<file path="src/rtl/wbuf_loader.sv">
// Weight-buffer loader: streams upstream memory beats into the banked weight
// buffer, buf_id fastest, starting at a configurable bank row.
module wbuf_loader #(
    parameter int ARRAY_N        = 64,
    parameter int ARRAY_M        = 64,
    parameter int DATA_WIDTH     = 16,
    parameter int MEM_DATA_WIDTH = 64,
    parameter int BUF_ADDR_WIDTH = 9,
    localparam int GROUP_SIZE     = DATA_WIDTH * ARRAY_M / MEM_DATA_WIDTH,
    localparam int GROUP_ID_W     = (GROUP_SIZE == 1) ? 0 : $clog2(GROUP_SIZE),
    localparam int BUF_ID_W       = $clog2(ARRAY_N) + GROUP_ID_W,
    localparam int NUM_BUFS       = ARRAY_N * GROUP_SIZE,
    localparam int MEM_ADDR_WIDTH = BUF_ADDR_WIDTH + BUF_ID_W
) (
    input  logic                      clk,
    input  logic                      reset,
    input  logic                      cfg_start,
    input  logic [BUF_ADDR_WIDTH-1:0] cfg_base_addr,
    input  logic [BUF_ADDR_WIDTH:0]   cfg_num_rows,
    output logic                      cfg_busy,
    output logic                      cfg_done,
    input  logic                      s_data_valid,
    output logic                      s_data_ready,
    input  logic [MEM_DATA_WIDTH-1:0] s_data,
    output logic                      mem_write_req,
    output logic [MEM_ADDR_WIDTH-1:0] mem_write_addr,
    output logic [MEM_DATA_WIDTH-1:0] mem_write_data
);

    // Counter width kept at least one bit so a single-bank build still elaborates.
    localparam int BID_CW = (BUF_ID_W == 0) ? 1 : BUF_ID_W;

    typedef enum logic [1:0] {
        IDLE = 2'd0,
        LOAD = 2'd1,
        DONE = 2'd2
    } state_t;

    state_t                    state;
    logic [BID_CW-1:0]         buf_id;
    logic [BUF_ADDR_WIDTH:0]   row_off;
    logic [BUF_ADDR_WIDTH-1:0] row_addr;
    logic [BUF_ADDR_WIDTH:0]   num_rows_q;
    logic [MEM_ADDR_WIDTH-1:0] next_addr;
    logic                      accept;
    logic                      last_buf;
    logic                      last_row;

    generate
        if (BUF_ID_W == 0) begin : g_no_bid
            assign next_addr = row_addr;
        end else begin : g_bid
            assign next_addr = {row_addr, buf_id};
        end
    endgenerate

    assign accept   = s_data_valid && s_data_ready;
    assign last_buf = (buf_id == BID_CW'(NUM_BUFS - 1));
    assign last_row = (row_off == (num_rows_q - 1'b1));

    always_ff @(posedge clk or posedge reset) begin
        if (reset) begin
            state          <= IDLE;
            buf_id         <= '0;
            row_off        <= '0;
            row_addr       <= '0;
            num_rows_q     <= '0;
            cfg_busy       <= 1'b0;
            cfg_done       <= 1'b0;
            s_data_ready   <= 1'b0;
            mem_write_req  <= 1'b0;
            mem_write_addr <= '0;
            mem_write_data <= '0;
        end else begin
            mem_write_req <= 1'b0;
            cfg_done      <= 1'b0;
            case (state)
                IDLE: begin
                    if (cfg_start) begin
                        cfg_busy <= 1'b1;
                        if (cfg_num_rows != '0) begin
                            row_addr     <= cfg_base_addr;
                            num_rows_q   <= cfg_num_rows;
                            row_off      <= '0;
                            buf_id       <= '0;
                            s_data_ready <= 1'b1;
                            state        <= LOAD;
                        end else begin
                            cfg_done <= 1'b1;
                            state    <= DONE;
                        end
                    end
                end
                LOAD: begin
                    if (accept) begin
                        mem_write_req  <= 1'b1;
                        mem_write_addr <= next_addr;
                        mem_write_data <= s_data;
                        if (last_buf) begin
                            buf_id <= '0;
                            if (last_row) begin
                                s_data_ready <= 1'b0;
                                cfg_done     <= 1'b1;
                                state        <= DONE;
                            end else begin
                                row_off  <= row_off + 1'b1;
                                row_addr <= row_addr + 1'b1;
                            end
                        end else begin
                            buf_id <= buf_id + 1'b1;
                        end
                    end
                end
                DONE: begin
                    cfg_busy <= 1'b0;
                    state    <= IDLE;
                end
                default: begin
                    cfg_busy     <= 1'b0;
                    s_data_ready <= 1'b0;
                    state        <= IDLE;
                end
            endcase
        end
    end

endmodule
</file>
<file path="config.mk">
export PLATFORM = asap7
export DESIGN_NAME = wbuf_loader
export DESIGN_NICKNAME = d
export VERILOG_FILES = /design/src/rtl/wbuf_loader.sv
export SDC_FILE = /design/constraint.sdc
export NUM_CORES = 1
export LEC_CHECK = 0
export BUFFER_PORTS_ARGS = -buffer_cell BUFx2_ASAP7_75t_R
export CORE_ASPECT_RATIO = 0.8
export CORE_MARGIN = 1.2
export CORE_UTILIZATION = 55
export CORNER = WC
export CTS_CLUSTER_SIZE = 12
export DETAILED_ROUTE_END_ITERATION = 10
export PLACE_DENSITY = 0.83
export SETUP_SLACK_MARGIN = 15.0
export SLEW_MARGIN = 30
export SYNTH_ARGS = -nofsm -noshare
export SYNTH_HDL_FRONTEND = slang
export SYNTH_SLANG_ARGS = --single-unit
export TNS_END_PERCENT = 1
</file>
<file path="constraint.sdc">
# times in ps, capacitances in fF
create_clock -name clk -period 790 [get_ports clk]
set_input_delay 79 -clock clk [delete_from_list [all_inputs] [get_ports clk]]
set_output_delay 79 -clock clk [all_outputs]
set_load 5 [all_outputs]
</file>
==> reports/qor.txt, run 1 <==
PWR
-----------------------------------------------------------------------------------------------
Switching portion of total power                                                          38.6%
Share of power burned in registers                                                        31.2%
VDD IR max                                                                            0.00435 V
Portion of total power attributed to combinational logic                                  51.5%
Internal power contribution                                                            0.561 mW
Leakage power summed over all cells                                                     1210 nW
Switch Pwr                                                                             0.353 mW
Share of power burned in the clock network                                                17.3%
Power per cell area                                                                7410 nW/um^2

LAYOUT
-----------------------------------------------------------------------------------------------
Net count reported at finish                                                               1094
Fillcell total                                                                              792
Sequential cell area in the final layout                                              48.5 um^2
Layout Area Growth over Synthesis                                                         32.6%
Core Util, Final                                                                          75.2%
Inserted Diodes                                                                               0
Multi-input gate area                                                                 36.5 um^2
Fraction of layout instances using a drive strength above 1                               50.4%

DIE
-----------------------------------------------------------------------------------------------
Die Ht                                                                                  14.0 um
Die span in x                                                                           17.0 um
Die Outline Area                                                                       238 um^2
Core area                                                                              164 um^2
Initial Utilization                                                                       56.8%
Count of boundary I/O pins                                                                  174
Count of standard-cell rows                                                                  42

CLOCK NETWORK
-----------------------------------------------------------------------------------------------
Clock input transition at the sequential cells of the worst setup and hold paths          22 ps
Clock tree from TritonCTS                                                                  done
Root Driver                                                                        BUFx4_ASAP7_75t_R
Buffers from clock root to sink, at most                                                      2
Num Clock Sinks                                                                             128
Number of resized instances in the post-cts repair step                                       0
Worst-skew pair later-pin latency                                                        123 ps
Total CTS buffers                                                                            17
H-tree lvl count                                                                              4

CRITICAL PATH
-----------------------------------------------------------------------------------------------
Worst path arrival time                                                                  811 ps
Peak fanout along the critical path                                                          10
Required time of the worst setup path                                                    902 ps
Worst Setup Start Kind                                                                flip-flop
Category of the most critical setup path                                           flip-flop to flip-flop
Type of element capturing the critical path                                           flip-flop

DRT
-----------------------------------------------------------------------------------------------
Routed length on M3                                                                      886 um
First-pass detailed-route iteration total                                                     4
Vias per Instance                                                                          6.39
Wire length reported by the detailed router                                             1950 um
Total via count after detailed routing                                                     7050
M2 routed wirelength after detailed routing                                              728 um
DRC violation count after routing                                                             0
Number of nets still failing antenna checks after routing                                     0
Wire length per cell after detailed routing                                             1.77 um
First DRT Iteration DRCs                                                                    128
M4 Wirelength                                                                            251 um

LOGIC SYNTHESIS
-----------------------------------------------------------------------------------------------
Number of different library cells in the post-synthesis netlist                              32
Post-synthesis sequential area ratio                                                      52.1%
Cell area after synthesis                                                             93.2 um^2
Total of warnings raised by yosys                                                             1
Number of instances in the synthesized netlist                                              635
Register bit total from synthesis                                                           128
Average cell area after synthesis                                                    0.147 um^2

GRT
-----------------------------------------------------------------------------------------------
Global route total overflow                                                                   0
Largest net degree at the start of global routing                                            74
Vias in the first global route                                                             6406
Wire length of the first global-routing pass                                            3140 um
Aggregate global-route resource usage                                                     10.2%

PLACEMENT
-----------------------------------------------------------------------------------------------
Setup slack at placement                                                                 105 ps
Weighted congestion reported at the end of routability-driven placement                   0.511
Port Buffers                                                                                173
Post-detailed-placement half-perimeter wirelength                                       1360 um

TIMING
-----------------------------------------------------------------------------------------------
Setup TNS                                                                                  0 ps
Final setup fails                                                                             0
RSZ-0062 raised after global routing                                                      false
Max frequency                                                                          1.43 GHz
Actual slew at the worst max-slew pin                                                    211 ps
Worst rel slew slack                                                                      34.0%
Number of pins exceeding their max-slew limit in the final report                             0
Period utilisation layout                                                                 88.5%
Setup skew after layout                                                                 8.25 ps
Worst setup margin                                                                      90.8 ps
Shortest clock period the worst path allows after layout                                 699 ps
Final Hold Vio Count                                                                          0

WORST HOLD PATH
-----------------------------------------------------------------------------------------------
Worst Hold Class                                                                   primary input to flip-flop

FLOW RUN
-----------------------------------------------------------------------------------------------
Number of violations of the max-capacitance limit                                             0

STATUS
-----------------------------------------------------------------------------------------------
Run status                                                                         complete, no violations

==> power groups by stage <==
stage / logic [mW] / clock network (mW) / registers (mW)
after floorplan: 0.383 / 0 / 0.282
after global placement: 0.452 / 0 / 0.287
after detailed placement: 0.461 / 0 / 0.288
after CTS: 0.469 / 0.160 / 0.285
after global routing: 0.491 / 0.166 / 0.290
final: 0.471 / 0.159 / 0.285
==> routing by layer <==
layer  vias up  part of all wire [%]  global-route usage (%)
M1        2643                     -                       -
M2        3797                    37                    24.3
M3         505                    45                    18.6
M4         105                    13                    4.00
M5           0                   4.5                    3.51
M6           0                     0                       0
M7           -                     0                       0
==> kinds of logic (layout without fill, tap and decap cells) <==
logic type / after synthesis / after routing / synth area share (%)
flip-flops: 128 / 128 / 52.1
AO/OA/AOI/OAI: 167 / 167 / 20.1
adder cells (fa/ha/maj): 1 / 1 / 0.141
buffers and inverters: 154 / 412 / 8.70
XOR/XNOR: 13 / 13 / 2.24
other: 1 / 128 / 0.0470
AND/OR/NAND/NOR: 171 / 171 / 16.6
==> sequential cells by signal, summed over array words and instances, names as in the netlist, 2 cells and up <==
name            flops
state               2
row_addr            9
num_rows_q         10
mem_write_data     64
row_off            10
mem_write_addr     19
buf_id             10
==> worst max-delay path, cell delays in order (launching register included) <==
cell and delay, ps:
DFFASRHQNx1_ASAP7_75t_R 122, AND5x1_ASAP7_75t_R 98, AND5x1_ASAP7_75t_R 72, XNOR2x2_ASAP7_75t_R 55, OA211x2_ASAP7_75t_R 64, AO21x1_ASAP7_75t_R 54, BUFx4f_ASAP7_75t_R 45, BUFx3_ASAP7_75t_R 41
BUFx3_ASAP7_75t_R 46, OA211x2_ASAP7_75t_R 54, AO21x1_ASAP7_75t_R 35
==> placed cells by master (no fill, tap or decap), drive strengths merged, types with 9 or more instances in the layout <==
master / instances
AO21: 15
DFFASRHQN: 128
OA211: 11
OR2: 79
OR3: 18
OAI21: 13
OA21: 101
TIEHI: 128
BUF: 289
NAND2: 33
NOR2: 9
INV: 123
==> area by class of cell <==
class	instances	share of cell area [%]
flip-flops and latches	128	39.3
multi-input cells	352	29.5
repair buffers	266	16.3
tie cells	128	4.53
inverters	114	4.11
clock buffers	23	3.59
well taps	84	1.98
clock inverters	9	0.685
==> path summary, 6_finish.rpt <==
path	start	endpoint	slack (ps)	cells past startpoint
worst max register to register	num_rows_q[1]$_DFFE_PP0P_	row_off[9]$_DFFE_PP0P_	91	10
worst min-delay path	cfg_start	cfg_busy$_DFFE_PP0P_	14	3
worst max-delay path	num_rows_q[1]$_DFFE_PP0P_	row_off[9]$_DFFE_PP0P_	91	10
max in group asynchronous	reset	cfg_busy$_DFFE_PP0P_	537	4
min in group asynchronous	reset	mem_write_data[23]$_DFFE_PP0P_	26	3
worst min register to register	mem_write_addr[6]$_DFFE_PP0P_	mem_write_addr[6]$_DFFE_PP0P_	84	1
==> synth_stat cells <==
| cell | instances | share of area, % |
|---|---|---|
| DFFASRHQNx1_ASAP7_75t_R | 128 | 52 |
| INVx1_ASAP7_75t_R | 114 | 5.4 |
| OA21x2_ASAP7_75t_R | 101 | 11 |
| OR2x2_ASAP7_75t_R | 79 | 7.4 |
| BUFx2_ASAP7_75t_R | 34 | 2.7 |
| NAND2x1_ASAP7_75t_R | 33 | 3.1 |
| OR3x1_ASAP7_75t_R | 18 | 1.7 |
| AO21x1_ASAP7_75t_R | 15 | 1.4 |
| OAI21x1_ASAP7_75t_R | 13 | 1.6 |
| OA211x2_ASAP7_75t_R | 11 | 1.4 |
| NOR2x1_ASAP7_75t_R | 9 | 0.85 |
| AND3x1_ASAP7_75t_R | 8 | 0.75 |
| AND2x2_ASAP7_75t_R | 7 | 0.66 |
| OR4x1_ASAP7_75t_R | 7 | 0.77 |
| XNOR2x2_ASAP7_75t_R | 7 | 1.2 |
| AOI211x1_ASAP7_75t_R | 6 | 1.1 |
| XOR2x2_ASAP7_75t_R | 6 | 1.0 |
| AO22x1_ASAP7_75t_R | 5 | 0.70 |
| AOI21x1_ASAP7_75t_R | 5 | 0.63 |
| AOI221x1_ASAP7_75t_R | 5 | 1.1 |
| AOI22x1_ASAP7_75t_R | 4 | 0.63 |
| BUFx3_ASAP7_75t_R | 4 | 0.38 |
| AND4x1_ASAP7_75t_R | 2 | 0.22 |
| AND5x1_ASAP7_75t_R | 2 | 0.25 |
| BUFx6f_ASAP7_75t_R | 2 | 0.31 |
| NAND3x1_ASAP7_75t_R | 2 | 0.34 |
| NOR3x1_ASAP7_75t_R | 2 | 0.34 |
| OR5x1_ASAP7_75t_R | 2 | 0.25 |
| AO31x2_ASAP7_75t_R | 1 | 0.25 |
| MAJx2_ASAP7_75t_R | 1 | 0.14 |
| OA31x2_ASAP7_75t_R | 1 | 0.23 |
| TIEHIx1_ASAP7_75t_R | 1 | 0.047 |
==> repair_timing <==
action	CTS	global route
hold endpoints to repair	77	27
setup buffers	0	0
hold buffers	77	2
==> stage by stage <==
step	hold slack, ps	total power [mW]	std cells	instance area, um^2
2_1_floorplan	80.7	0.665	762	98.7
3_3_place_gp	84.1	0.739	987	111
3_5_place_dp	85.2	0.749	991	112
4_1_cts	0.469	0.914	1100	123
5_1_grt	7.71	0.946	1104	123
6_report	13.5	0.915	1104	123
(Power assumes the default switching activity.)
==> run 2: changes to the inputs <==
--- a/config.mk
+++ b/config.mk
@@ -12,6 +12,7 @@
 export CORNER = WC
 export CTS_CLUSTER_SIZE = 12
 export DETAILED_ROUTE_END_ITERATION = 10
+export MAX_ROUTING_LAYER = M5
 export PLACE_DENSITY = 0.83
 export SETUP_SLACK_MARGIN = 15.0
 export SLEW_MARGIN = 30
==> reports/qor.txt, run 2 (same netlist as run 1, synthesis figures left out) <==
LAYOUT
-----------------------------------------------------------------------------------------------
Net count reported at finish                                                               1093
Fraction of layout instances using a drive strength above 1                               50.3%
Multi-input gate area                                                                 36.5 um^2
Biggest regs                                                                       mem_write_data (64), mem_write_addr (19)
Fillcell total                                                                              771
Layout Area Growth over Synthesis                                                         33.1%
Inserted Diodes                                                                               0
Register with the most flip-flops                                                  mem_write_data
Number of flip-flops in the largest register                                                 64
Sequential cell area in the final layout                                              48.5 um^2
Most used cells in the layout excluding fill and tap cells                         BUFx2_ASAP7_75t_R (254), DFFASRHQNx1_ASAP7_75t_R (128), TIEHIx1_ASAP7_75t_R (128), INVx1_ASAP7_75t_R (112), OA21x2_ASAP7_75t_R (101)
Most common library cell in the layout ignoring fill and taps                      BUFx2_ASAP7_75t_R

CRITICAL PATH
-----------------------------------------------------------------------------------------------
Required time of the worst setup path                                                    901 ps
Standard cell with the maximum stage delay on the critical path                    DFFASRHQNx1_ASAP7_75t_R
Crit path largest cell delay                                                             122 ps
Category of the most critical setup path                                           flip-flop to flip-flop
Reg2Reg Capture Point                                                              row_addr[8]$_DFFE_PP0P_
Logic depth of the worst register-to-register path                                            9
Type of element capturing the critical path                                           flip-flop
Worst Setup Start Kind                                                                flip-flop
FF-to-FF Start                                                                     num_rows_q[1]$_DFFE_PP0P_
Peak fanout along the critical path                                                           9
Reg2Reg Setup Slack                                                                      110 ps
Cell chain of the critical path                                                    AND5x1, AND5x1, XNOR2x2, OA211x2, AO21x1, BUFx3, BUFx6f, OR4x1, OA211x2
Worst path arrival time                                                                  791 ps

PWR
-----------------------------------------------------------------------------------------------
VDD IR max                                                                            0.00409 V
Switching portion of total power                                                          38.5%
Switch Pwr                                                                             0.353 mW
Internal power contribution                                                            0.563 mW
Portion of total power attributed to combinational logic                                  51.5%
Share of power burned in the clock network                                                17.4%
Leakage power summed over all cells                                                     1210 nW
Share of power burned in registers                                                        31.1%
Power per cell area                                                                7400 nW/um^2

DIE
-----------------------------------------------------------------------------------------------
Core area                                                                              164 um^2
Count of boundary I/O pins                                                                  174
Initial Utilization                                                                       56.8%
Die span in x                                                                           17.0 um
Die Ht                                                                                  14.0 um
Die Outline Area                                                                       238 um^2
Count of standard-cell rows                                                                  42

CLOCK NETWORK
-----------------------------------------------------------------------------------------------
Clock input transition at the sequential cells of the worst setup and hold paths          23 ps
H-tree lvl count                                                                              4
Worst-skew pair later-pin latency                                                        123 ps
Post-CTS repair timing setup buffer count                                                     0
Count of hold buffers inserted by post-cts repair                                            77
Clock tree from TritonCTS                                                                  done
Number of resized instances in the post-cts repair step                                       0
Total CTS buffers                                                                            17
Buffers from clock root to sink, at most                                                      2
Root Driver                                                                        BUFx4_ASAP7_75t_R
Num Clock Sinks                                                                             128

TIMING
-----------------------------------------------------------------------------------------------
Actual slew at the worst max-slew pin                                                    218 ps
Setup TNS                                                                                  0 ps
Shortest clock period the worst path allows after layout                                 680 ps
RSZ-0062 raised after global routing                                                      false
Final setup fails                                                                             0
Worst setup margin                                                                       110 ps
Final Hold Vio Count                                                                          0
Max frequency                                                                          1.47 GHz
Period utilisation layout                                                                 86.1%
Setup skew after layout                                                                 7.50 ps
Worst rel slew slack                                                                      31.8%
Number of pins exceeding their max-slew limit in the final report                             0

DRT
-----------------------------------------------------------------------------------------------
Wire length reported by the detailed router                                             1980 um
Wire length per cell after detailed routing                                             1.80 um
DRC violation count after routing                                                             0
Vias per Instance                                                                          6.35
M2 routed wirelength after detailed routing                                              742 um
First DRT Iteration DRCs                                                                    137
Routed length on M3                                                                      923 um
Total via count after detailed routing                                                     7003
M4 Wirelength                                                                            229 um
First-pass detailed-route iteration total                                                     4
Number of nets still failing antenna checks after routing                                     0

PLACEMENT
-----------------------------------------------------------------------------------------------
Setup slack at placement                                                                 103 ps
Weighted congestion reported at the end of routability-driven placement                   0.567
Post-detailed-placement half-perimeter wirelength                                       1360 um
Port Buffers                                                                                173

WORST HOLD PATH
-----------------------------------------------------------------------------------------------
Worst Hold Class                                                                   primary input to asynchronous set/reset pin

GRT
-----------------------------------------------------------------------------------------------
Aggregate global-route resource usage                                                     13.4%
Vias in the first global route                                                             6452
Largest net degree at the start of global routing                                            74
Global route total overflow                                                                   0
Wire length of the first global-routing pass                                            3180 um

FLOW RUN
-----------------------------------------------------------------------------------------------
Number of violations of the max-capacitance limit                                             0

STATUS
-----------------------------------------------------------------------------------------------
Run status                                                                         complete, no violations

-- run 2: how the worst max path moves through the flow --
stage                                    startpoint                       to  slack, ps  cells after the start
after CTS                 num_rows_q[1]$_DFFE_PP0P_   row_off[9]$_DFFE_PP0P_         92                      8
after global routing      num_rows_q[1]$_DFFE_PP0P_  row_addr[8]$_DFFE_PP0P_         94                      9
after detailed placement  num_rows_q[1]$_DFFE_PP0P_   row_off[3]$_DFFE_PP0P_        103                      8
final                     num_rows_q[1]$_DFFE_PP0P_  row_addr[8]$_DFFE_PP0P_        110                      9
after global placement    num_rows_q[1]$_DFFE_PP0P_   row_off[9]$_DFFE_PP0P_        113                      8
after floorplan                               reset    buf_id[0]$_DFFE_PP0P_        103                      1
-- run 2: final cells by class --
type / instances / share of cell area [%]
clock buffers: 23 / 3.63
clock inverters: 9 / 0.988
inverters: 114 / 4.09
multi-input cells: 352 / 29.4
flip-flops and latches: 128 / 39.1
well taps: 84 / 1.98
tie cells: 128 / 4.51
repair buffers: 265 / 16.2
-- run 2: power groups by stage --
stage          combinational (mW)  clock (mW)  sequential [mW]
2_1_floorplan               0.383           0            0.282
3_3_place_gp                0.453           0            0.287
3_5_place_dp                0.462           0            0.288
4_1_cts                     0.469       0.161            0.285
5_1_grt                     0.492       0.167            0.289
6_report                    0.472       0.160            0.285
-- run 2: metal layers --
layer,up-vias,GRT usage [%],share of wire [%]
M5,0,3.06,4.2
M2,3789,24.6,37
M3,483,19.2,47
M1,2641,-,-
M7,-,-,0
M6,0,-,0
M4,90,3.71,12
-- run 2: per-stage QoR --
stage               power, mW  cell area [um^2]  cells  hold WS, ps  util [%]
finish                  0.917               124   1103         1.50      75.6
detailed placement      0.750               112    991         85.2      68.5
floorplan               0.665              98.7    762         80.7         -
global placement        0.739               112    987         83.9      68.0
global route            0.949               124   1103        0.550      75.6
CTS                     0.916               124   1100         2.34      75.4
-- run 2: critical path: cells and delay by family (launching register included) --
family,cells,cell delay (ps)
simple gates,3,229
compound gates,3,174
buf+inv,2,83
flops,1,122
xor+xnor,1,55
==> run 3: changes to the inputs <==
--- a/config.mk
+++ b/config.mk
@@ -8,12 +8,12 @@
 export BUFFER_PORTS_ARGS = -buffer_cell BUFx2_ASAP7_75t_R
 export CORE_ASPECT_RATIO = 0.8
 export CORE_MARGIN = 1.2
-export CORE_UTILIZATION = 55
+export CORE_UTILIZATION = 45
 export CORNER = WC
 export CTS_CLUSTER_SIZE = 12
 export DETAILED_ROUTE_END_ITERATION = 10
 export MAX_ROUTING_LAYER = M5
-export PLACE_DENSITY = 0.83
+export PLACE_DENSITY = 0.71
 export SETUP_SLACK_MARGIN = 15.0
 export SLEW_MARGIN = 30
 export SYNTH_ARGS = -nofsm -noshare
==> reports/qor.txt, run 3 (same netlist as run 1, synthesis figures left out) <==
LAYOUT
-----------------------------------------------------------------------------------------------
Fraction of layout instances using a drive strength above 1                               50.4%
Fillcell total                                                                             1069
Sequential cell area in the final layout                                              48.5 um^2
Register with the most flip-flops                                                  mem_write_data
Most common library cell in the layout ignoring fill and taps                      BUFx2_ASAP7_75t_R
Inserted Diodes                                                                               0
Multi-input gate area                                                                 36.5 um^2
Non-filler instance count after layout                                                     1114
Biggest regs                                                                       mem_write_data (64), mem_write_addr (19)
Most used cells in the layout excluding fill and tap cells                         BUFx2_ASAP7_75t_R (253), DFFASRHQNx1_ASAP7_75t_R (128), TIEHIx1_ASAP7_75t_R (128), INVx1_ASAP7_75t_R (112), OA21x2_ASAP7_75t_R (101)
Layout Area Growth over Synthesis                                                         34.0%
Net count reported at finish                                                               1094
Number of flip-flops in the largest register                                                 64

TIMING
-----------------------------------------------------------------------------------------------
Worst rel slew slack                                                                      33.1%
Setup TNS                                                                                  0 ps
Actual slew at the worst max-slew pin                                                    214 ps
Max frequency                                                                          1.48 GHz
Shortest clock period the worst path allows after layout                                 677 ps
Period utilisation layout                                                                 85.6%
Setup skew after layout                                                                 8.31 ps
Final setup fails                                                                             0
Number of pins exceeding their max-slew limit in the final report                             0
RSZ-0062 raised after global routing                                                      false
Final Hold Vio Count                                                                          0

CRITICAL PATH
-----------------------------------------------------------------------------------------------
Cell occurring most often along the worst timing path                              AO21x1_ASAP7_75t_R
Crit path largest cell delay                                                             107 ps
Required time of the worst setup path                                                    879 ps
Type of element capturing the critical path                                           flip-flop
Cell chain of the critical path                                                    INVx1, NAND2x1, OR2x2, INVx4, OAI21x1, AO21x1, AO21x1, BUFx2, OA211x2, AO21x1
Category of the most critical setup path                                           flip-flop to flip-flop
Standard cell with the maximum stage delay on the critical path                    DFFASRHQNx1_ASAP7_75t_R
Peak fanout along the critical path                                                          28
Worst path arrival time                                                                  765 ps
Worst Setup Start Kind                                                                flip-flop

PLACEMENT
-----------------------------------------------------------------------------------------------
Placed instance count                                                                       999
Post-detailed-placement half-perimeter wirelength                                       1340 um
Weighted congestion reported at the end of routability-driven placement                   0.558
Port Buffers                                                                                173

CLOCK NETWORK
-----------------------------------------------------------------------------------------------
Post-CTS repair timing setup buffer count                                                     0
Clock input transition at the sequential cells of the worst setup and hold paths          23 ps
H-tree lvl count                                                                              4
Clock tree from TritonCTS                                                                  done
Total CTS buffers                                                                            17
Num Clock Sinks                                                                             128
Buffers from clock root to sink, at most                                                      2
Worst-skew pair later-pin latency                                                        123 ps
Number of resized instances in the post-cts repair step                                       0
Count of hold buffers inserted by post-cts repair                                            78
Root Driver                                                                        BUFx4_ASAP7_75t_R

STATUS
-----------------------------------------------------------------------------------------------
Run status                                                                         complete, no violations

PWR
-----------------------------------------------------------------------------------------------
Power per cell area                                                                7300 nW/um^2
VDD IR max                                                                            0.00355 V
Leakage power summed over all cells                                                     1230 nW
Pwr Total                                                                              0.911 mW

DIE
-----------------------------------------------------------------------------------------------
Initial Utilization                                                                       45.8%
Die span in x                                                                           18.5 um
Count of standard-cell rows                                                                  47
Die Outline Area                                                                       282 um^2
Die Ht                                                                                  15.3 um
Core area                                                                              204 um^2
Count of boundary I/O pins                                                                  174

DRT
-----------------------------------------------------------------------------------------------
First-pass detailed-route iteration total                                                     4
Wire length per cell after detailed routing                                             1.72 um
First DRT Iteration DRCs                                                                    133
Vias per Instance                                                                          6.12
DRC violation count after routing                                                             0
Total via count after detailed routing                                                     6816
Wire length reported by the detailed router                                             1910 um
Number of nets still failing antenna checks after routing                                     0

GRT
-----------------------------------------------------------------------------------------------
Vias in the first global route                                                             6204
Wire length of the first global-routing pass                                            3050 um
Aggregate global-route resource usage                                                     10.8%
Largest net degree at the start of global routing                                            89
Global route total overflow                                                                   0

FLOW RUN
-----------------------------------------------------------------------------------------------
Number of violations of the max-capacitance limit                                             0

WORST HOLD PATH
-----------------------------------------------------------------------------------------------
Worst Hold Class                                                                   primary input to flip-flop

-- run 3: critical path, delay by kind of cell, from the launching register on --
kind / cells / cell delay, ps
DFF: 1 / 107
and+or+nand+nor: 2 / 126
buffers and inverters: 3 / 142
AOI/OAI and AO/OA: 5 / 255
-- run 3: cell type report --
type                            instances  share of cell area, %
Clock buffer                           20                   3.19
Sequential cell                       128                   38.9
Tie cell                              128                   4.48
Clock inverter                         12                   1.12
Tap cell                               94                   2.20
Inverter                              114                   4.06
Timing Repair Buffer                  266                   16.9
Multi-Input combinational cell        352                   29.2
-- run 3: path summary, 6_finish.rpt --
check,start,endpoint,slack (ps),cells after the start
worst max-delay path,state[0]$_DFFE_PP0P_,row_off[9]$_DFFE_PP0P_,113,10
worst min-delay path,cfg_num_rows[2],num_rows_q[2]$_DFFE_PP0P_,15,3
worst max register to register,state[0]$_DFFE_PP0P_,row_off[9]$_DFFE_PP0P_,113,10
worst min register to register,cfg_busy$_DFFE_PP0P_,cfg_busy$_DFFE_PP0P_,87,1
max in group asynchronous,reset,num_rows_q[0]$_DFFE_PP0P_,589,5
min in group asynchronous,reset,mem_write_data[24]$_DFFE_PP0P_,17,3
-- run 3: per-stage QoR --
| step | cell area, um^2 | worst slack [ps] | util [%] | hold slack (ps) |
|---|---|---|---|---|
| after floorplan | 98.7 | 103 | - | 80.7 |
| after global placement | 112 | 125 | 54.8 | 84.0 |
| after detailed placement | 112 | 114 | 55.2 | 85.7 |
| after CTS | 123 | 112 | 60.7 | 1.87 |
| after global routing | 125 | 82.6 | 61.3 | 7.67 |
| final | 125 | 113 | 61.3 | 14.9 |
-- run 3: routing by layer --
layer,track usage (%),part of all wire (%),wire length [um]
M2,20.7,42,809
M3,14.7,44,833
M4,3.06,9.3,177
M5,2.38,4.8,91
M6,-,0,0
M7,-,0,0
-- run 3: power breakdown --
group          internal, mW  leakage (nW)  switching [mW]  total, mW
clock                0.0893           103          0.0670      0.156
combinational         0.219           804           0.250      0.470
sequential            0.248           326          0.0365      0.285
total                 0.557          1230           0.353      0.911
